This run uses the ASAP7 PDK with modified .lib files. The gates' delay, capacitance and power values were changed, so the results differ from those of the original ASAP7. The other PDK files (.lef, .gds, wire RC) are unchanged.

`config.mk`:
```
export PLATFORM = asap7
export DESIGN_NAME = soc_sysid_v2
export DESIGN_NICKNAME = d
export VERILOG_FILES = /design/src/rtl/soc_sysid_pkg.sv /design/src/rtl/soc_sysid_uptime.sv /design/src/rtl/soc_sysid_v2.sv
export SDC_FILE = /design/constraint.sdc
export NUM_CORES = 1
export LEC_CHECK = 0
export BC_NLDM_LIB_FILES = /design/modified/asap7sc7p5t_AO_RVT_FF_nldm_211120.lib /design/modified/asap7sc7p5t_INVBUF_RVT_FF_nldm_220122.lib /design/modified/asap7sc7p5t_OA_RVT_FF_nldm_211120.lib /design/modified/asap7sc7p5t_SIMPLE_RVT_FF_nldm_211120.lib /design/modified/asap7sc7p5t_SEQ_RVT_FF_nldm_220123.lib
export BUFFER_PORTS_ARGS = -buffer_cell BUFx2_ASAP7_75t_R
export CORE_ASPECT_RATIO = 1.25
export CORE_MARGIN = 1
export CORE_UTILIZATION = 55
export CORNER = BC
export CTS_CLUSTER_SIZE = 20
export DETAILED_ROUTE_END_ITERATION = 6
export GPL_ROUTABILITY_DRIVEN = 0
export PLACE_DENSITY = 0.82
export SYNTH_ARGS = -nofsm -noshare
export SYNTH_HDL_FRONTEND = slang
export SYNTH_SLANG_ARGS = --single-unit
export TNS_END_PERCENT = 30
```
`constraint.sdc`:
```
# times in ps, capacitances in fF
create_clock -name clock -period 270 [get_ports clock]
set_input_delay 27 -clock clock [delete_from_list [all_inputs] [get_ports clock]]
set_output_delay 27 -clock clock [all_outputs]
set_load 3 [all_outputs]
```
`src/rtl/soc_sysid_pkg.sv`:
```
// Shared register map, CAPS field layout and CONTROL bit indices for soc_sysid_v2.
package soc_sysid_pkg;

  localparam logic [2:0] ADDR_ID        = 3'd0;
  localparam logic [2:0] ADDR_TIMESTAMP = 3'd1;
  localparam logic [2:0] ADDR_CAPS      = 3'd2;
  localparam logic [2:0] ADDR_SCRATCH   = 3'd3;
  localparam logic [2:0] ADDR_UPTIME_LO = 3'd4;
  localparam logic [2:0] ADDR_UPTIME_HI = 3'd5;
  localparam logic [2:0] ADDR_PRESCALE  = 3'd6;
  localparam logic [2:0] ADDR_CONTROL   = 3'd7;

  localparam int unsigned CAPS_MAJOR_LSB  = 24;
  localparam int unsigned CAPS_MINOR_LSB  = 16;
  localparam int unsigned CAPS_UPTIME_BIT = 0;

  localparam int unsigned CTRL_CLEAR  = 0;
  localparam int unsigned CTRL_FREEZE = 1;

  function automatic logic [31:0] be_merge(input logic [31:0] old_v,
                                           input logic [31:0] new_v,
                                           input logic [3:0]  be);
    logic [31:0] r;
    r = old_v;
    for (int unsigned i = 0; i < 4; i++) begin
      if (be[i]) r[8*i +: 8] = new_v[8*i +: 8];
    end
    return r;
  endfunction

endpackage

```
`src/rtl/soc_sysid_uptime.sv`:
```
// Prescaler, 64-bit uptime counter and HI shadow; only built with SOC_SYSID_UPTIME_EN.
module soc_sysid_uptime (
  input  logic        clock,
  input  logic        reset_n,
  input  logic        clear_i,
  input  logic        freeze_i,
  input  logic [31:0] prescale_i,
  input  logic        prescale_wr_i,
  input  logic        snap_i,
  output logic [31:0] count_lo_o,
  output logic [31:0] shadow_hi_o
);

  logic [31:0] pre_q, pre_d;
  logic [63:0] cnt_q, cnt_d;
  logic [31:0] hi_q, hi_d;

  always_comb begin
    pre_d = pre_q;
    cnt_d = cnt_q;
    hi_d  = hi_q;
    // Shadow takes the pre-edge upper word so LO/HI always form one 64-bit value.
    if (snap_i) hi_d = cnt_q[63:32];
    if (clear_i) begin
      pre_d = '0;
      cnt_d = '0;
    end else if (prescale_wr_i) begin
      pre_d = '0;
    end else if (!freeze_i) begin
      if (pre_q == prescale_i) begin
        pre_d = '0;
        cnt_d = cnt_q + 64'd1;
      end else begin
        pre_d = pre_q + 32'd1;
      end
    end
  end

  always_ff @(posedge clock or negedge reset_n) begin
    if (!reset_n) begin
      pre_q <= '0;
      cnt_q <= '0;
      hi_q  <= '0;
    end else begin
      pre_q <= pre_d;
      cnt_q <= cnt_d;
      hi_q  <= hi_d;
    end
  end

  assign count_lo_o  = cnt_q[31:0];
  assign shadow_hi_o = hi_q;

endmodule

```
`src/rtl/soc_sysid_v2.sv`:
```
// System-ID Avalon-MM slave; uptime/prescaler/CONTROL present when SOC_SYSID_UPTIME_EN is defined.
module soc_sysid_v2
  import soc_sysid_pkg::*;
#(
  parameter logic [31:0] SYSID_ID        = 32'h0000_0000,
  parameter logic [31:0] SYSID_TIMESTAMP = 32'd1668877045,
  parameter logic [7:0]  VER_MAJOR       = 8'd2,
  parameter logic [7:0]  VER_MINOR       = 8'd0,
  parameter logic [31:0] SCRATCH_RST     = 32'h0000_0000
) (
  input  logic        clock,
  input  logic        reset_n,
  input  logic [2:0]  address,
  input  logic        read,
  input  logic        write,
  input  logic [31:0] writedata,
  input  logic [3:0]  byteenable,
  output logic [31:0] readdata
);

`ifdef SOC_SYSID_UPTIME_EN
  localparam logic UPTIME_PRESENT = 1'b1;
`else
  localparam logic UPTIME_PRESENT = 1'b0;
`endif

  logic        wr_en;
  logic [31:0] scratch_q, scratch_d;
  logic [31:0] rdata_q, rdata_d;
  logic [31:0] caps;

  assign wr_en = write & ~read;

  always_comb begin
    caps = '0;
    caps[CAPS_MAJOR_LSB +: 8]  = VER_MAJOR;
    caps[CAPS_MINOR_LSB +: 8]  = VER_MINOR;
    caps[CAPS_UPTIME_BIT]      = UPTIME_PRESENT;
  end

  always_comb begin
    scratch_d = scratch_q;
    if (wr_en && address == ADDR_SCRATCH) scratch_d = be_merge(scratch_q, writedata, byteenable);
  end

`ifdef SOC_SYSID_UPTIME_EN
  logic [31:0] prescale_q, prescale_d;
  logic        freeze_q, freeze_d;
  logic        clear, prescale_wr, snap;
  logic [31:0] count_lo, shadow_hi;

  assign clear       = wr_en && address == ADDR_CONTROL && writedata[CTRL_CLEAR];
  assign prescale_wr = wr_en && address == ADDR_PRESCALE;
  assign snap        = read && address == ADDR_UPTIME_LO;

  always_comb begin
    prescale_d = prescale_q;
    freeze_d   = freeze_q;
    if (prescale_wr) prescale_d = be_merge(prescale_q, writedata, byteenable);
    if (wr_en && address == ADDR_CONTROL) freeze_d = writedata[CTRL_FREEZE];
  end

  always_ff @(posedge clock or negedge reset_n) begin
    if (!reset_n) begin
      prescale_q <= '0;
      freeze_q   <= 1'b0;
    end else begin
      prescale_q <= prescale_d;
      freeze_q   <= freeze_d;
    end
  end

  soc_sysid_uptime u_uptime (
    .clock         (clock),
    .reset_n       (reset_n),
    .clear_i       (clear),
    .freeze_i      (freeze_q),
    .prescale_i    (prescale_q),
    .prescale_wr_i (prescale_wr),
    .snap_i        (snap),
    .count_lo_o    (count_lo),
    .shadow_hi_o   (shadow_hi)
  );
`endif

  always_comb begin
    rdata_d = rdata_q;
    if (read) begin
      case (address)
        ADDR_ID:        rdata_d = SYSID_ID;
        ADDR_TIMESTAMP: rdata_d = SYSID_TIMESTAMP;
        ADDR_CAPS:      rdata_d = caps;
        ADDR_SCRATCH:   rdata_d = scratch_q;
`ifdef SOC_SYSID_UPTIME_EN
        ADDR_UPTIME_LO: rdata_d = count_lo;
        ADDR_UPTIME_HI: rdata_d = shadow_hi;
        ADDR_PRESCALE:  rdata_d = prescale_q;
        ADDR_CONTROL: begin
          rdata_d = '0;
          rdata_d[CTRL_FREEZE] = freeze_q;
        end
`endif
        default:        rdata_d = '0;
      endcase
    end
  end

  always_ff @(posedge clock or negedge reset_n) begin
    if (!reset_n) begin
      scratch_q <= SCRATCH_RST;
      rdata_q   <= '0;
    end else begin
      scratch_q <= scratch_d;
      rdata_q   <= rdata_d;
    end
  end

  assign readdata = rdata_q;

endmodule
```
`asap7_excerpts/config.mk`:
```
# Some lines of asap7/config.mk
# The design's config.mk overrides what is set with ?=.
export DONT_USE_CELLS          = *x1p*_ASAP7* *xp*_ASAP7*
export DONT_USE_CELLS          += SDF* ICG*
export IO_PLACER_H             ?= M4
export IO_PLACER_V             ?= M5
export MIN_ROUTING_LAYER       ?= M2
export MIN_CLK_ROUTING_LAYER   ?= M4
export MAX_ROUTING_LAYER       ?= M7
```
`asap7_excerpts/tech.lef`:
```
# Some lines of asap7/lef/asap7_tech_1x_201209.lef
LAYER M1
  TYPE ROUTING ;
  DIRECTION VERTICAL ;
  PITCH 0.036 ;
  WIDTH 0.018 ;
END M1
LAYER M2
  TYPE ROUTING ;
  DIRECTION HORIZONTAL ;
  WIDTH 0.018 ;
  PITCH 0.045 0.036 ;
END M2
LAYER M3
  TYPE ROUTING ;
  DIRECTION VERTICAL ;
  PITCH 0.036 ;
  WIDTH 0.018 ;
END M3
LAYER M4
  TYPE ROUTING ;
  DIRECTION HORIZONTAL ;
  PITCH 0.048 ;
  WIDTH 0.024 ;
END M4
LAYER M5
  TYPE ROUTING ;
  DIRECTION VERTICAL ;
  PITCH 0.048 ;
  WIDTH 0.024 ;
END M5
LAYER M6
  TYPE ROUTING ;
  DIRECTION HORIZONTAL ;
  PITCH 0.064 ;
  WIDTH 0.032 ;
END M6
LAYER M7
  TYPE ROUTING ;
  DIRECTION VERTICAL ;
  PITCH 0.064 ;
  WIDTH 0.032 ;
  TYPE ROUTING ;
  DIRECTION VERTICAL ;
END M7
# Some lines of asap7/lef/asap7sc7p5t_28_R_1x_220121a.lef
SITE asap7sc7p5t
  CLASS CORE ;
  SIZE 0.054 BY 0.270 ;
END asap7sc7p5t
```
`asap7_excerpts/setRC.tcl`:
```
# Some lines of asap7/setRC.tcl
# Resistance in kohm and capacitance in fF, per um of wire. Final timing uses extracted values instead.
set_layer_rc -layer M2 -resistance 4.62311E-02 -capacitance 1.84542E-01
set_layer_rc -layer M3 -resistance 3.63251E-02 -capacitance 1.53955E-01
set_layer_rc -layer M4 -resistance 2.03083E-02 -capacitance 1.89434E-01
set_layer_rc -layer M5 -resistance 1.93005E-02 -capacitance 1.71593E-01
set_layer_rc -layer M6 -resistance 1.18619E-02 -capacitance 1.76146E-01
set_layer_rc -layer M7 -resistance 1.25311E-02 -capacitance 1.47030E-01
set_wire_rc -signal -resistance 3.23151E-02 -capacitance 1.73323E-01
set_wire_rc -clock -resistance 5.13971E-02 -capacitance 1.44549E-01
```
`asap7_excerpts/modified/cells.lib`:
```
/* modified .lib: these are not the original PDK's values */
/* An excerpt, not the whole library; the values are the modified ones that the flow read. Cells:
   for some kinds of gate, the type with the most total area after synthesis of run 1. Some cells of
   the worst setup path after synthesis of run 1 are included. Some of that path's arcs have their
   delay table, with only the index points near the path's slews and loads. Where several tables fit
   an arc's edges, the slowest sets its delay; tables that set no delay on this path are left out.
   Further tables are examples, with their first few index points only. Units and nominal
   conditions, the same in each file, are given once. Other cells, attributes and tables are
   omitted. */
/* /design/modified/asap7sc7p5t_AO_RVT_FF_nldm_211120.lib (modified) */
library (asap7sc7p5t_AO_RVT_FF_nldm_211120) {
  delay_model : table_lookup;
  capacitive_load_unit (1,ff);
  leakage_power_unit : "1pW";
  time_unit : "1ps";
  voltage_unit : "1V";
  nom_voltage : 0.77;
  lu_table_template (delay_template_7x7_x1) {
    variable_1 : input_net_transition;
    variable_2 : total_output_net_capacitance;
  }
  cell (AOI21x1_ASAP7_75t_R) {
    area : 0.11664;
    leakage_power () {
      value : 108.262;
    }
    pin (Y) {
      direction : output;
      function : "(!A1 * !B) + (!A2 * !B)";
      timing () {
        related_pin : "A1";
        timing_sense : negative_unate;
        timing_type : combinational;
        cell_rise (delay_template_7x7_x1) {
          index_1 ("5, 10, 20");
          index_2 ("0.36, 0.72");
          values ( \
            "7.87794, 9.24577", \
            "9.11902, 10.6396", \
            "10.817, 12.5679" \
          );
        }
      }
    }
    pin (A1) {
      direction : input;
      capacitance : 1.23979;
      rise_capacitance : 1.22328;
      fall_capacitance : 1.23979;
    }
    pin (A2) {
      direction : input;
      capacitance : 1.08977;
      rise_capacitance : 1.08884;
      fall_capacitance : 1.08977;
    }
    pin (B) {
      direction : input;
      capacitance : 1.24162;
      rise_capacitance : 1.24162;
      fall_capacitance : 1.23913;
    }
  }
}
/* /design/modified/asap7sc7p5t_INVBUF_RVT_FF_nldm_220122.lib (modified) */
library (asap7sc7p5t_INVBUF_RVT_FF_nldm_211120) {
  lu_table_template (delay_template_7x7_x1) {
    variable_1 : input_net_transition;
    variable_2 : total_output_net_capacitance;
  }
  cell (BUFx3_ASAP7_75t_R) {
    area : 0.08748;
    pin (Y) {
      direction : output;
      function : "A";
      timing () {
        related_pin : "A";
        timing_sense : positive_unate;
        timing_type : combinational;
        cell_fall (delay_template_7x7_x1) {
          index_1 ("5, 10, 20");
          index_2 ("2.88, 5.76, 11.52, 23.04");
          values ( \
            "12.6828, 15.1819, 19.5958, 27.9459", \
            "14.1687, 16.6616, 21.0772, 29.4399", \
            "17.0028, 19.5003, 23.9277, 32.2837" \
          );
        }
      }
    }
    pin (A) {
      direction : input;
      capacitance : 0.665772;
      rise_capacitance : 0.665631;
      fall_capacitance : 0.665772;
    }
  }
  cell (BUFx6f_ASAP7_75t_R) {
    area : 0.1458;
    leakage_power () {
      value : 247.883;
    }
    pin (Y) {
      direction : output;
      function : "A";
    }
    pin (A) {
      direction : input;
      capacitance : 1.27983;
      rise_capacitance : 1.27983;
      fall_capacitance : 1.27644;
    }
  }
  cell (INVx1_ASAP7_75t_R) {
    area : 0.04374;
    leakage_power () {
      value : 48.272;
    }
    pin (Y) {
      direction : output;
      function : "!A";
      timing () {
        related_pin : "A";
        timing_sense : negative_unate;
        timing_type : combinational;
        cell_rise (delay_template_7x7_x1) {
          index_1 ("5, 10, 20");
          index_2 ("0.72, 1.44");
          values ( \
            "6.07471, 8.38454", \
            "7.80342, 10.3514", \
            "10.2499, 13.6344" \
          );
        }
      }
    }
    pin (A) {
      direction : input;
      capacitance : 0.656367;
      rise_capacitance : 0.656331;
      fall_capacitance : 0.656367;
    }
  }
}
/* /design/modified/asap7sc7p5t_OA_RVT_FF_nldm_211120.lib (modified) */
library (asap7sc7p5t_OA_RVT_FF_nldm_211120) {
  lu_table_template (delay_template_7x7_x1) {
    variable_1 : input_net_transition;
    variable_2 : total_output_net_capacitance;
  }
  power_lut_template (power_template_7x7_x1) {
    variable_1 : input_transition_time;
    variable_2 : total_output_net_capacitance;
  }
  cell (OA21x2_ASAP7_75t_R) {
    area : 0.10206;
    leakage_power () {
      value : 207.188;
    }
    pin (Y) {
      direction : output;
      function : "(A1 * B) + (A2 * B)";
      timing () {
        related_pin : "B";
        timing_sense : positive_unate;
        timing_type : combinational;
        when : "(A1 * !A2)";
        cell_rise (delay_template_7x7_x1) {
          index_1 ("10, 20, 40");
          index_2 ("1.44, 2.88, 5.76");
          values ( \
            "14.7393, 16.9317, 20.6976", \
            "16.2812, 18.4705, 22.2394", \
            "18.6732, 20.9196, 24.7447" \
          );
        }
      }
      internal_power () {
        related_pin : "B";
        when : "(!A1 * A2)";
        rise_power (power_template_7x7_x1) {
          index_1 ("5, 10, 20");
          index_2 ("1.44, 2.88, 5.76");
          values ( \
            "0.168036, 0.175812, 0.184478", \
            "0.16347, 0.17073, 0.179856", \
            "0.159789, 0.164985, 0.168185" \
          );
        }
      }
    }
    pin (A1) {
      direction : input;
      capacitance : 0.513236;
      rise_capacitance : 0.5064;
      fall_capacitance : 0.513236;
    }
    pin (A2) {
      direction : input;
      capacitance : 0.538247;
      rise_capacitance : 0.538247;
      fall_capacitance : 0.538189;
    }
    pin (B) {
      direction : input;
      capacitance : 0.528146;
      rise_capacitance : 0.528146;
      fall_capacitance : 0.522279;
    }
  }
}
/* /design/modified/asap7sc7p5t_SIMPLE_RVT_FF_nldm_211120.lib (modified) */
library (asap7sc7p5t_SIMPLE_RVT_FF_nldm_250407) {
  lu_table_template (delay_template_7x7) {
    variable_1 : input_net_transition;
    variable_2 : total_output_net_capacitance;
  }
  power_lut_template (power_template_7x7) {
    variable_1 : input_transition_time;
    variable_2 : total_output_net_capacitance;
  }
  cell (AND3x1_ASAP7_75t_R) {
    area : 0.08748;
    cell_leakage_power : 120.582;
    leakage_power () {
      value : 120.582;
    }
    pin (Y) {
      direction : output;
      function : "(A * B * C)";
      timing () {
        related_pin : "A";
        timing_sense : positive_unate;
        timing_type : combinational;
        cell_rise (delay_template_7x7) {
          index_1 ("5, 10, 20");
          index_2 ("0.72, 1.44, 2.88");
          values ( \
            "11.7051, 13.6075, 16.8559", \
            "12.6383, 14.5301, 17.7735", \
            "14.488, 16.3897, 19.6434" \
          );
        }
      }
    }
    pin (A) {
      direction : input;
      capacitance : 0.483458;
      rise_capacitance : 0.482792;
      fall_capacitance : 0.483458;
    }
    pin (B) {
      direction : input;
      capacitance : 0.453211;
      rise_capacitance : 0.453211;
      fall_capacitance : 0.444944;
    }
    pin (C) {
      direction : input;
      capacitance : 0.477609;
      rise_capacitance : 0.477609;
      fall_capacitance : 0.468774;
    }
  }
  cell (NAND2x1_ASAP7_75t_R) {
    area : 0.08748;
    cell_leakage_power : 102.232;
    leakage_power () {
      value : 102.232;
    }
    pin (Y) {
      direction : output;
      function : "(!A) + (!B)";
      timing () {
        related_pin : "A";
        timing_sense : negative_unate;
        timing_type : combinational;
        cell_fall (delay_template_7x7) {
          index_1 ("5, 10");
          index_2 ("1.44, 2.88");
          values ( \
            "7.59937, 10.7101", \
            "8.6835, 11.836" \
          );
        }
      }
      timing () {
        related_pin : "B";
        timing_sense : negative_unate;
        timing_type : combinational;
        cell_rise (delay_template_7x7) {
          index_1 ("10, 20, 40");
          index_2 ("0.72, 1.44");
          values ( \
            "8.2721, 10.5114", \
            "10.649, 13.6104", \
            "14.1295, 18.0094" \
          );
        }
      }
      internal_power () {
        related_pin : "B";
        rise_power (power_template_7x7) {
          index_1 ("5, 10");
          index_2 ("0.72, 1.44, 2.88");
          values ( \
            "0.207194, 0.22653, 0.244222", \
            "0.188973, 0.205749, 0.225262" \
          );
        }
      }
    }
    pin (A) {
      direction : input;
      capacitance : 1.08977;
      rise_capacitance : 1.08977;
      fall_capacitance : 1.05576;
    }
    pin (B) {
      direction : input;
      capacitance : 1.09136;
      rise_capacitance : 1.08973;
      fall_capacitance : 1.09136;
    }
  }
  cell (NOR2x1_ASAP7_75t_R) {
    area : 0.08748;
    cell_leakage_power : 80.2776;
    leakage_power () {
      value : 80.2776;
    }
    pin (Y) {
      direction : output;
      function : "(!A * !B)";
      timing () {
        related_pin : "A";
        timing_sense : negative_unate;
        timing_type : combinational;
        cell_rise (delay_template_7x7) {
          index_1 ("5, 10");
          index_2 ("0.72, 1.44, 2.88");
          values ( \
            "5.07968, 6.49394, 9.26006", \
            "5.9921, 7.4515, 10.2315" \
          );
        }
      }
    }
    pin (A) {
      direction : input;
      capacitance : 1.10033;
      rise_capacitance : 1.06328;
      fall_capacitance : 1.10033;
    }
    pin (B) {
      direction : input;
      capacitance : 1.11523;
      rise_capacitance : 1.11523;
      fall_capacitance : 1.11325;
    }
  }
  cell (OR5x1_ASAP7_75t_R) {
    area : 0.11664;
    cell_leakage_power : 99.828;
    leakage_power () {
      value : 99.828;
    }
    pin (Y) {
      direction : output;
      function : "(A) + (B) + (C) + (D) + (E)";
      timing () {
        related_pin : "E";
        timing_sense : positive_unate;
        timing_type : combinational;
        cell_fall (delay_template_7x7) {
          index_1 ("10, 20");
          index_2 ("0.72, 1.44, 2.88");
          values ( \
            "29.1095, 31.96, 36.6062", \
            "30.4185, 33.2712, 37.911" \
          );
        }
      }
    }
    pin (A) {
      direction : input;
      capacitance : 0.58436;
      rise_capacitance : 0.58436;
      fall_capacitance : 0.582399;
    }
    pin (B) {
      direction : input;
      capacitance : 0.538152;
      rise_capacitance : 0.526417;
      fall_capacitance : 0.538152;
    }
    pin (C) {
      direction : input;
      capacitance : 0.536088;
      rise_capacitance : 0.523783;
      fall_capacitance : 0.536088;
    }
    pin (D) {
      direction : input;
      capacitance : 0.536506;
      rise_capacitance : 0.523245;
      fall_capacitance : 0.536506;
    }
    pin (E) {
      direction : input;
      capacitance : 0.578498;
      rise_capacitance : 0.564393;
      fall_capacitance : 0.578498;
    }
  }
  cell (TIEHIx1_ASAP7_75t_R) {
    area : 0.04374;
    cell_leakage_power : 1.05511;
    leakage_power () {
      value : 1.05511;
    }
    pin (H) {
      direction : output;
      function : "1";
    }
  }
}
/* /design/modified/asap7sc7p5t_SEQ_RVT_FF_nldm_220123.lib (modified) */
library (asap7sc7p5t_SEQ_RVT_FF_nldm_220123) {
  lu_table_template (delay_template_7x7) {
    variable_1 : input_net_transition;
    variable_2 : total_output_net_capacitance;
  }
  power_lut_template (passive_power_template_7x1) {
    variable_1 : input_transition_time;
  }
  cell (DFFASRHQNx1_ASAP7_75t_R) {
    area : 0.37908;
    leakage_power () {
      value : 295.54;
    }
    pin (QN) {
      direction : output;
      function : "IQN";
      timing () {
        related_pin : "CLK";
        timing_sense : non_unate;
        timing_type : rising_edge;
        cell_rise (delay_template_7x7) {
          index_1 ("5, 10, 20");
          index_2 ("0.72, 1.44");
          values ( \
            "44.7021, 48.9757", \
            "46.5354, 50.8212", \
            "49.8118, 54.0981" \
          );
        }
      }
    }
    pin (CLK) {
      direction : input;
      capacitance : 0.543404;
      rise_capacitance : 0.543404;
      fall_capacitance : 0.543195;
      internal_power () {
        when : "(!D * !RESETN * !SETN * !QN)";
        rise_power (passive_power_template_7x1) {
          index_1 ("5, 10, 20");
          values ( \
            "0.291015, 0.286804, 0.282726" \
          );
        }
      }
    }
    pin (D) {
      direction : input;
      capacitance : 0.673303;
      rise_capacitance : 0.673303;
      fall_capacitance : 0.670152;
    }
    pin (RESETN) {
      direction : input;
      capacitance : 0.867142;
      rise_capacitance : 0.867142;
      fall_capacitance : 0.864327;
    }
    pin (SETN) {
      direction : input;
      capacitance : 1.25762;
      rise_capacitance : 1.25508;
      fall_capacitance : 1.25762;
    }
    ff (IQN,IQNN) {
      clear : "!SETN";
      clocked_on : "CLK";
      next_state : "!D";
      preset : "!RESETN";
    }
  }
}
```
Results with the modified .lib:
Word-level counts from Yosys, hierarchy flattened
Index checks and enable logic that the tools add are counted.
Widths: inputs -> output; s select.
{ "word_totals": {"ff_bits": 64, "inputBits": 43, "out_inout_bits": 32, "elab_cells": 16} }
{ "classes": {"n_eq_ne": 3, "n_mux": 1, "bitwise_logic": 2, "reduce_logical": 5} }
{ "ops": {"columns": ["cell", "n"], "rows": [
  ["$pmux 32 s3", 1],
  ["$reduce_and 2->1", 4],
  ["$eq 3x2->1 const B", 2],
  ["$eq 3x1->1 const B", 1],
  ["$and 1x1->1", 1],
  ["$logic_and 1x1->1", 1],
  ["$not 1->1", 1]
]} }

Depth between registers and ports, before layout
Gate-level depths: netlist of run 1.
{ "logic_depth": {"ltp_word": 4, "mapped_depth": 7} }

Least setup slack after synthesis of run 1
No wires, ideal clock.
{ "synth_path": {"path_kind": "input -> register", "startpoint": "input port address[1]", "endpoint": "register scratch_q[5]", "setup_time_ps": 17.6, "arrival_ps": 123.3, "required_time_ps": 252.4, "path_slack_ps": 129.0, "cell_stages": 6, "n_path_buf": 2, "cell_sequence": "NAND2x1 > OR5x1 > BUFx3 > BUFx3 > NAND2x1 > OA21x2"} }
{ "synth_between": {"elab_chain_cells": 3} }
{ "synth_rtl": {"columns": ["item", "line", "rtl"], "rows": [
  ["start, declared", "soc_sysid_v2.sv:13", "input logic [2:0] address,"],
  ["$eq 3x2->1", "soc_sysid_v2.sv:43", "if (wr_en && address == ADDR_SCRATCH) scratch_d = be_merge(scratch_q, writedata, byteenable);"],
  ["$logic_and 1x1->1", "soc_sysid_v2.sv:43", null],
  ["$reduce_and 2->1 (no source line)", null, null],
  ["end signal, assigned", "soc_sysid_v2.sv:113", "scratch_q <= scratch_d;"],
  ["end, declared", "soc_sysid_v2.sv:28", "logic [31:0] scratch_q, scratch_d;"]
]} }
No other way between the ends.
A chain may end at the register's enable or synchronous reset.

Final worst setup path of run 1
{ "layout_path": {"startpoint": "input port read", "endpoint": "register scratch_q[18]"} }
{ "layout_between": {"elab_chain_cells": 4} }
{ "layout_rtl": {"columns": ["item", "line", "rtl"], "rows": [
  ["start, declared", "soc_sysid_v2.sv:14", "input logic read,"],
  ["$not 1->1", "soc_sysid_v2.sv:32", "assign wr_en = write & ~read;"],
  ["$and 1x1->1", "soc_sysid_v2.sv:32", null],
  ["$logic_and 1x1->1", "soc_sysid_v2.sv:43", null],
  ["$reduce_and 2->1 (no source line)", null, null]
]} }
No other way between the ends.

Cells and area after synthesis of run 1, for the excerpt's cell types
{ "synth_cell_usage": {"columns": ["lib_cell", "n", "area_um2"], "rows": [
  ["DFFASRHQNx1", 64, 24.261],
  ["OA21x2", 32, 3.266],
  ["NAND2x1", 33, 2.887],
  ["AOI21x1", 16, 1.866],
  ["INVx1", 37, 1.618],
  ["BUFx6f", 7, 1.021],
  ["OR5x1", 4, 0.467],
  ["BUFx3", 5, 0.437],
  ["AND3x1", 1, 0.087],
  ["NOR2x1", 1, 0.087],
  ["TIEHIx1", 1, 0.044],
  ["types not in the excerpt (11)", 42, 4.826],
  ["all cells", 243, 40.868]
]} }

Worst setup path after synthesis of run 1, arc by arc
No wires, ideal clock.
{ "synth_launch": {"path_kind": "input -> register", "input_arrival_ps": 27.0} }
{ "synth_arcs": {"columns": ["lib_cell", "arc", "edges", "input_slew_ps", "fanout", "load_fF", "arc_delay_ps", "t_out_ps"], "rows": [
  ["NAND2x1", "A->Y", "rise->fall", 0.0, 4, 2.31, 8.4, 35.4],
  ["OR5x1", "E->Y", "fall->fall", 13.3, 1, 0.67, 29.3, 64.7],
  ["BUFx3", "A->Y", "fall->fall", 9.9, 7, 7.21, 17.8, 82.5],
  ["BUFx3", "A->Y", "fall->fall", 13.9, 10, 6.49, 18.3, 100.8],
  ["NAND2x1", "B->Y", "fall->rise", 12.9, 1, 0.53, 8.3, 109.1],
  ["OA21x2", "B->Y", "rise->rise", 14.4, 1, 0.67, 14.2, 123.3]
]} }
{ "synth_path_end": {"arrival_ps": 123.3, "required_time_ps": 252.4, "path_slack_ps": 129.0} }

Results with the modified .lib:
==> results of run 1 <==
[cells in the final DEF (no fill, tap or decap)]
cell / n
AND3x1: 1
AO21x1: 6
AO21x2: 10
AOI21x1: 16
BUFx2: 120
BUFx3: 3
BUFx4f: 1
DFFASRHQNx1: 64
INVx1: 37
INVx2: 1
INVx3: 1
INVx4: 1
NAND2x1: 33
NOR2x1: 1
OA21x2: 32
OAI21x1: 1
OAI22x1: 15
OR2x2: 1
OR3x1: 1
OR4x1: 1
OR5x1: 4
TIEHIx1: 64
[registers in the layout (all words and copies together), names as in the netlist]
name and count:
readdata 32, scratch_q 32
[cells by family after synthesis]
logic type | count (synthesis) | share of synthesized area
buffers and inverters | 56 | 0.09240
AND/OR/NAND/NOR | 42 | 0.09311
other | 1 | 0.001070
AO/OA/AOI/OAI | 80 | 0.2198
flip-flops | 64 | 0.5936
[cell type report]
type	instances	area [µm²]	area share
sequential	64	24.26	0.4590
multi-input combinational	122	12.79	0.2419
timing repair buffer	111	8.136	0.1539
tie	64	2.799	0.05297
tap	70	2.041	0.03862
inverter	39	1.764	0.03338
clock buffer	13	0.9914	0.01876
clock inverter	1	0.07290	0.001379
[metrics by stage]
stage / hold WS (ps) / util
after floorplan: 6.547 / -
after global placement: 38.12 / 0.6805
after detailed placement: 38.20 / 0.6805
after CTS: 1.897 / 0.7284
after global routing: 0.1018 / 0.7294
final: 3.141 / 0.7294
[worst paths after layout]
| check | from | end | slack (ps) | cells past startpoint |
|---|---|---|---|---|
| max | read | scratch_q[18] | 115 | 5 |
| min | writedata[8] | scratch_q[8] | 3 | 3 |
| max reg2reg | scratch_q[25] | readdata[25] | 156 | 3 |
| min reg2reg | scratch_q[23] | readdata[23] | 42 | 1 |
| max in group asynchronous | reset_n | readdata[2] | 210 | 1 |
| min in group asynchronous | reset_n | scratch_q[15] | 11 | 1 |
[metal layers]
| metal | vias to the layer above | global-route usage | wire [µm] |
|---|---|---|---|
| M7 | - | 0 | 0 |
| M6 | 0 | 0 | 0 |
| M5 | 0 | 0.04301 | 44 |
| M4 | 48 | 0.03239 | 73 |
| M3 | 197 | 0.1770 | 379 |
| M2 | 1519 | 0.1788 | 256 |
| M1 | 1056 | - | - |
[cell usage after synthesis (4+ instances only)]
cell         number  area share
DFFASRHQNx1      64        0.59
INVx1            37       0.040
NAND2x1          33       0.071
OA21x2           32       0.080
AOI21x1          16       0.046
OAI22x1          15       0.054
AO21x2           10       0.025
BUFx6f            7       0.025
AO21x1            6       0.013
BUFx3             5       0.011
BUFx2             4      0.0071
OR5x1             4       0.011
[power groups by stage]
stage               Combinational, µW  Sequential [µW]  Clock, µW
floorplan                         104              343          0
detailed placement                140              348          0
global route                      158              344        191
CTS                               150              341        180
finish                            150              341        179
global placement                  138              348          0
[worst max-delay path, delay by kind of cell]
family	cells	cell delay (ps)
AOI/OAI and AO/OA	1	16
buffers and inverters	2	39
and+or+nand+nor	2	87
[repair_timing]
action / 4_1_cts / 5_1_grt
gates resized for setup: 0 / 0
hold endpoints to repair: 33 / 1
hold buffers: 33 / 1
==> impl_metrics.yaml, run 1 <==
die:
  core_area_um2: 72.46
  die_h_um: 11.64
  die_w_um: 9.709
  die_area_um2: 113.0
  initial_core_util: 0.5640
  io_pins: 75
  row_count: 35
timing:
  worstMarginPinSlew_ps: 211.8
  rsz0062_at_grt: "false"
  fmax_mhz: 6458
  slew_headroom: 0.3381
  clock_skew_ps: 3.049
  tns_ps: 0
  setup_slack_ps: 115.2
  finalCritPeriodShare: 0.5735
  final-max-slew-violation-count: 0
  setup_viol: 0
  hold_violations: 0
  min_period_ps: 154.8
power_and_ir_drop:
  combPwrFrac: 0.224
  sequentialPowerShare: 0.509
  p_int_uw: 429.8
  power_density_nw_per_um2: 12680
  p_leak_uw: 0.03084
  swShare: 0.3587
  vdd_drop_max_mv: 2.856
  finalPower_uw: 670.2
  pwr-share-clk: 0.268
  p_switching_uw: 240.4
route:
  vias: 2820
  routed_wl_um: 754
  first_pass_iters: 2
  ant_nets: 0
  dr.first_iter.drc_count: 21
  viasPerCell: 5.826
  drc_errors: 0
  wl_per_cell_um: 1.558
synthesis:
  avgSynthCellArea_um2: 0.1682
  netlist_instances: 243
  synthArstFlopShare: 1.000
  ys_warn_count: 1
  ys_types: 22
  ys_ff_latch: 64
  ys.flop_type: "DFFASRHQNx1"
  ys_seq_area_frac: 0.5936
  syn-cell-area_um2: 40.87
setup_path:
  end_kind: "flop"
  path_cells: "BUFx2, BUFx3, OR5x1, NAND2x1, OA21x2"
  slowest_stage: "OR5x1"
  arrival_ps: 177
  cp_data_required_time_ps: 292
  crit_path_start_kind: "input port"
  cpPeakStageDelay_ps: 67
  path_max_fanout: 20
  worstSetupPathType: "in2reg"
place:
  portBuffers: 74
  post_dp_cell_area_um2: 49.31
  dp_hpwl_um: 539.4
  dpl.cell_count: 436
  pre_cts_ws_ps: 76.83
clock_network:
  cts_tree: "built"
  clockBufferDepth: 2
  cts_setup_buffers: 0
  clock-root-buffer: "BUFx2"
  clk_pin_slew_worst_paths_ps: 21
  numCtsBuffers: 9
  clkSinkCount: 64
  htreeDepth: 3
  clock_latency_ps: 40
cells_and_area:
  area_growth_pct: 29.32
  nNetsFinal: 454
  design_area_um2: 52.85
  layout.cells.non_filler: 484
  n_antenna_cell: 0
  drive_above_1_share: 0.4106
  fillerInstances: 399
global_routing:
  grt_max_degree: 65
  grt_pass1_vias: 2758
  grt_first_pass_wirelength_um: 1264
  gr-usage-all-layers: 0.08743
  grt_overflow: 0
run:
  drv_cap: 0
hold_path:
  hp-class: "in2reg"
run_status:
  status: "finished clean"
(Power assumes the default switching activity.)
==> run 2, diff against run 1 <==
--- a/config.mk
+++ b/config.mk
@@ -5,6 +5,7 @@
 export SDC_FILE = /design/constraint.sdc
 export NUM_CORES = 1
 export LEC_CHECK = 0
+export ABC_AREA = 1
 export BC_NLDM_LIB_FILES = /design/modified/asap7sc7p5t_AO_RVT_FF_nldm_211120.lib /design/modified/asap7sc7p5t_INVBUF_RVT_FF_nldm_220122.lib /design/modified/asap7sc7p5t_OA_RVT_FF_nldm_211120.lib /design/modified/asap7sc7p5t_SIMPLE_RVT_FF_nldm_211120.lib /design/modified/asap7sc7p5t_SEQ_RVT_FF_nldm_220123.lib
 export BUFFER_PORTS_ARGS = -buffer_cell BUFx2_ASAP7_75t_R
 export CORE_ASPECT_RATIO = 1.25
@@ -14,7 +15,7 @@
 export CTS_CLUSTER_SIZE = 20
 export DETAILED_ROUTE_END_ITERATION = 6
 export GPL_ROUTABILITY_DRIVEN = 0
-export PLACE_DENSITY = 0.82
+export PLACE_DENSITY = 0.81
 export SYNTH_ARGS = -nofsm -noshare
 export SYNTH_HDL_FRONTEND = slang
 export SYNTH_SLANG_ARGS = --single-unit
==> constraint.sdc (replaced) <==
# times in ps, capacitances in fF
create_clock -name clock -period 150 [get_ports clock]
set_input_delay 15 -clock clock [delete_from_list [all_inputs] [get_ports clock]]
set_output_delay 15 -clock clock [all_outputs]
set_load 3 [all_outputs]
Results with the modified .lib:
==> run 2 against run 1 <==
Via count is 20% higher. Global-route usage rose by 0.43 points. Sequential cell count is the same. Register-to-register slack got worse by 110 ps. Highest routed layer unchanged. Hold slack lost 0.21 ps. Wire length up 19%. Sequential share of layout area shrank 6.3 points. Utilization grew 1.8 points. Synthesized area up 15%.
==> impl_metrics.yaml, run 2 <==
timing:
  final-max-slew-violation-count: 0
  rsz0062_at_grt: "false"
  clock_skew_ps: 3.764
  slew_headroom: 0.7655
  finalCritPeriodShare: 0.9651
  worstMarginPinSlew_ps: 75.04
  tns_ps: 0
  setup_viol: 0
  whs_ps: 2.931
  min_period_ps: 144.8
  fmax_mhz: 6908
  hold_violations: 0
synthesis:
  synthArstFlopShare: 1.000
  avgSynthCellArea_um2: 0.1384
  yosys.area_share.adder: 0
  ys_warn_count: 1
  synth_top_cell_by_area: "DFFASRHQNx1"
  ys_ff_latch: 64
  synthSimpleGateAreaFrac: 0.2467
  synth_area_leaders: "DFFASRHQNx1 52%, NOR2x1 12%, OAI22x1 9.9%"
  ys_seq_area_frac: 0.5169
  netlist_instances: 339
  synth_comb_area_leader: "simple AND/OR/NAND/NOR gates"
  yosysTopAreaCellShare: 0.5169
  ys_types: 14
  synth_most_common_cell: "INVx1"
  synth_xor_area_frac: 0
  synth_compound_area_frac: 0.1019
  ys.flop_type: "DFFASRHQNx1"
  syn-cell-area_um2: 46.93
  yosys-top-cells-count: "97 x INVx1, 67 x NOR2x1, 64 x DFFASRHQNx1"
setup_path:
  setup.worst_path.start: "readdata[9]"
  arrival_ps: 130
  slowest_stage: "DFFASRHQNx1"
  path_cells: "INVx1, BUFx2"
  path_max_fanout: 2
  cp_data_required_time_ps: 135
  cpPeakStageDelay_ps: 58
  end_kind: "output pin"
  worstSetupPathType: "reg2out"
  crit_path_start_kind: "flop"
  r2r_start: "scratch_q[8]"
route:
  first_pass_iters: 3
  wl_per_cell_um: 1.472
  dr.first_iter.drc_count: 51
  ant_nets: 0
  vias: 3378
  viasPerCell: 5.556
  drc_errors: 0
  routed_wl_um: 895
global_routing:
  grt_max_degree: 22
  grt_overflow: 0
  grt_pass1_vias: 3396
  gr-usage-all-layers: 0.09168
  grt_first_pass_wirelength_um: 1498
clock_network:
  numCtsBuffers: 9
  clock_latency_ps: 42
  clkSinkCount: 64
  clockBufferDepth: 2
  clock-root-buffer: "BUFx2"
  htreeDepth: 3
  cts_tree: "built"
  clk_pin_slew_worst_paths_ps: 22
power_and_ir_drop:
  power_density_nw_per_um2: 20490
  vdd_drop_max_mv: 4.950
  p_leak_uw: 0.03852
die:
  die_area_um2: 126.5
  initial_core_util: 0.5724
  io_pins: 75
  row_count: 37
  die_h_um: 12.33
  core_area_um2: 82.00
  die_w_um: 10.26
hold_path:
  hp-class: "in2reg"
  hold_start: "writedata[8]"
cells_and_area:
  drive_above_1_share: 0.3184
  fillerInstances: 419
  layout_commonest_cell: "BUFx2"
  area_growth_pct: 30.66
  n_antenna_cell: 0
  final_cell_mix: "134 x BUFx2, 97 x INVx1, 67 x NOR2x1, 64 x DFFASRHQNx1, 64 x TIEHIx1"
  nNetsFinal: 574
run_status:
  status: "finished clean"
place:
  portBuffers: 74
  dp_hpwl_um: 647.1
run:
  drv_cap: 0
==> run 2: path summary, 6_finish.rpt <==
path	endpoint	slack [ps]	cells after the start
setup / recovery	readdata[9]	5	2
setup reg to reg	scratch_q[8]	50	3
min in group asynchronous	scratch_q[8]	8	5
hold / removal	scratch_q[8]	3	5
max in group asynchronous	scratch_q[16]	104	5
hold reg to reg	readdata[23]	40	1
==> run 2: kinds of logic (layout without fill, tap and decap cells) <==
| logic type | after synthesis | count (layout) |
|---|---|---|
| AOI/OAI and AO/OA | 33 | 33 |
| DFF | 64 | 64 |
| other | 1 | 64 |
| buffers and inverters | 117 | 249 |
| and+or+nand+nor | 124 | 124 |
==> run 2: metrics by stage <==
stage / total power, µW / setup slack (ps) / utilization / area, µm² / cells
2_1_floorplan: 836.7 / 45.00 / - / 49.69 / 402
3_3_place_gp: 917.2 / 20.56 / 0.6901 / 56.59 / 544
3_5_place_dp: 922.8 / 18.23 / 0.6901 / 56.59 / 544
4_1_cts: 1257 / 5.506 / 0.7466 / 61.22 / 607
5_1_grt: 1309 / 0.1064 / 0.7479 / 61.32 / 608
6_report: 1256 / 5.231 / 0.7479 / 61.32 / 608
==> run 2: layout make-up <==
class	instances	area [µm²]	share of cell area
clock buffers	13	0.9914	0.01617
tie cells	64	2.799	0.04565
flip-flops and latches	64	24.26	0.3956
clock inverters	1	0.07290	0.001189
inverters	98	4.301	0.07014
multi-input cells	157	16.36	0.2668
well taps	74	2.158	0.03519
repair buffers	137	10.38	0.1693
==> run 2: metal layers <==
layer | wire length (µm) | GRT usage | up-vias
M1 | - | - | 1358
M2 | 289 | 0.1820 | 1768
M3 | 473 | 0.1972 | 203
M4 | 85 | 0.03214 | 49
M5 | 47 | 0.03844 | 0
M6 | 0 | 0 | 0
M7 | 0 | 0 | -
==> run 2: power breakdown <==
part / total [µW] / switching, µW / internal (µW)
clock network: 320 / 217 / 103
registers: 596 / 63.1 / 533
logic: 340 / 224 / 116
==> run 2: worst max-delay path, delay by kind of cell (launching register included) <==
kind	cells	cell delay [ps]
buffers and inverters	2	29
DFF	1	58
==> run 2: timing repair <==
| item | in CTS | in global routing |
|---|---|---|
| setup endpoints to repair | 0 | 2 |
| resized for setup | 0 | 1 |
| hold buffers | 49 | 0 |
| hold endpoints to repair | 64 | 0 |
| setup buffers | 0 | 1 |
==> run 3, diff against run 2 <==
--- a/config.mk
+++ b/config.mk
@@ -8,7 +8,7 @@
 export ABC_AREA = 1
 export BC_NLDM_LIB_FILES = /design/modified/asap7sc7p5t_AO_RVT_FF_nldm_211120.lib /design/modified/asap7sc7p5t_INVBUF_RVT_FF_nldm_220122.lib /design/modified/asap7sc7p5t_OA_RVT_FF_nldm_211120.lib /design/modified/asap7sc7p5t_SIMPLE_RVT_FF_nldm_211120.lib /design/modified/asap7sc7p5t_SEQ_RVT_FF_nldm_220123.lib
 export BUFFER_PORTS_ARGS = -buffer_cell BUFx2_ASAP7_75t_R
-export CORE_ASPECT_RATIO = 1.25
+export CORE_ASPECT_RATIO = 2
 export CORE_MARGIN = 1
 export CORE_UTILIZATION = 55
 export CORNER = BC
Results with the modified .lib:
==> run 3 against run 2 <==
Combinational power about the same. Clock skew decreased by 1.2 ps. Maximum frequency rose by 1.4%. Largest power group unchanged. Sequential cell count did not move. First-iteration DRC count decreased by 37%. Cell count rose by 3.5%. Sequential share of layout area fell by 0.45 points.
==> impl_metrics.yaml, run 3 (synthesized netlist as in run 2, its figures left out) <==
setup_path:
  path_cells: "INVx1, BUFx2"
  worstSetupPathType: "reg2out"
  cpPeakStageDelay_ps: 56
  crit_path_start_kind: "flop"
  slowest_stage: "DFFASRHQNx1"
  path_max_fanout: 2
  end_kind: "output pin"
  r2r_slack_ps: 51
  cp_data_required_time_ps: 135
  arrival_ps: 128
power_and_ir_drop:
  vdd_drop_max_mv: 5.368
  swShare: 0.3915
  combPwrFrac: 0.254
  p_switching_uw: 519.7
  pwr-share-clk: 0.296
  sequentialPowerShare: 0.450
  p_leak_uw: 0.03875
  p_int_uw: 807.8
  power_density_nw_per_um2: 21400
place:
  portBuffers: 74
  dp_hpwl_um: 627.8
timing:
  clock_skew_ps: 2.576
  tns_ps: 0
  final-max-slew-violation-count: 0
  fmax_mhz: 7004
  worstMarginPinSlew_ps: 90.68
  min_period_ps: 142.8
  setup_viol: 0
  slew_headroom: 0.7166
  hold_violations: 0
  finalCritPeriodShare: 0.9519
  rsz0062_at_grt: "false"
route:
  wl_per_cell_um: 1.453
  viasPerCell: 5.447
  ant_nets: 0
  dr.first_iter.drc_count: 32
  first_pass_iters: 4
  drc_errors: 0
  routed_wl_um: 914
  vias: 3426
cells_and_area:
  layout_commonest_cell: "BUFx2"
  n_antenna_cell: 0
  nNetsFinal: 571
  area_growth_pct: 32.15
  final_cell_mix: "127 x BUFx2, 97 x INVx1, 67 x NOR2x1, 64 x DFFASRHQNx1, 64 x TIEHIx1"
  drive_above_1_share: 0.3171
  post-route-util: 0.7385
clock_network:
  clockBufferDepth: 2
  cts_tree: "built"
  numCtsBuffers: 9
  clock-root-buffer: "BUFx4"
  clk_pin_slew_worst_paths_ps: 15
  clock_latency_ps: 41
  clkSinkCount: 64
  htreeDepth: 3
die:
  die_area_um2: 128.5
  io_pins: 75
  die_h_um: 15.06
  die_w_um: 8.531
  core_area_um2: 83.98
  row_count: 48
  initial_core_util: 0.5589
global_routing:
  grt_first_pass_wirelength_um: 1502
  gr-usage-all-layers: 0.09353
  grt_overflow: 0
  grt_max_degree: 65
  grt_pass1_vias: 3345
run_status:
  status: "finished clean"
run:
  drv_cap: 0
hold_path:
  hp-class: "in2reg"
-- run 3: changes by cell type in the layout (fill, tap and decap cells not counted), sizes merged --
cell  previous run  this run
INV             99       101
BUF            150       147
-- run 3: through the flow --
stage | power [µW] | hold WS [ps] | area, µm² | instances | worst slack (ps)
after floorplan | 836.7 | -5.453 | 49.69 | 402 | 45.00
after global routing | 1379 | 2.538 | 62.02 | 629 | 1.812
after global placement | 915.7 | 28.10 | 56.91 | 563 | 14.48
final | 1328 | 4.063 | 62.02 | 629 | 7.220
after detailed placement | 921.3 | 28.22 | 56.91 | 563 | 13.09
after CTS | 1331 | 3.027 | 61.95 | 628 | 7.627
-- run 3: layout make-up --
cell class / count / area, µm²
flip-flops and latches: 64 / 24.26
fillers: 428 / 21.96
multi-input cells: 157 / 16.36
repair buffers: 134 / 10.03
inverters: 98 / 4.301
well taps: 96 / 2.799
tie cells: 64 / 2.799
clock buffers: 13 / 1.254
clock inverters: 3 / 0.2187
-- run 3: path summary, 6_finish.rpt --
path,start,to,cells after the start
min in group asynchronous,reset_n,readdata[5],5
worst max register to register,scratch_q[12],scratch_q[12],3
worst max-delay path,readdata[27],readdata[27],2
worst min-delay path,writedata[4],scratch_q[4],5
max in group asynchronous,reset_n,readdata[17],5
worst min register to register,scratch_q[1],readdata[1],1
-- run 3: what timing repair did --
item / in CTS / in global routing
resized for setup: 0 / 0
endpoints found under the setup margin: 0 / 0
hold buffers: 49 / 1
endpoints found under the hold margin: 108 / 9
setup buffers: 0 / 0
-- run 3: per-layer routing --
layer	track usage	part of all wire	up-vias	routed length [µm]
M3	0.1936	0.52	188	476
M1	-	-	1354	-
M6	0	0	0	0
M5	0.03302	0.038	0	35
M7	0	0	-	0
M4	0.04179	0.11	39	102
M2	0.1905	0.33	1845	299
-- run 3: power by group through the flow --
stage	logic [µW]	registers, µW	clock network (µW)
6_report	337	598	393
5_1_grt	359	603	416
4_1_cts	336	598	397
3_5_place_dp	314	608	0
3_3_place_gp	310	606	0
2_1_floorplan	238	599	0
-- run 3: critical path: cells and delay by family, from the launching register on --
kind,cells,cell delay (ps)
buffers and inverters,2,29
DFF,1,56
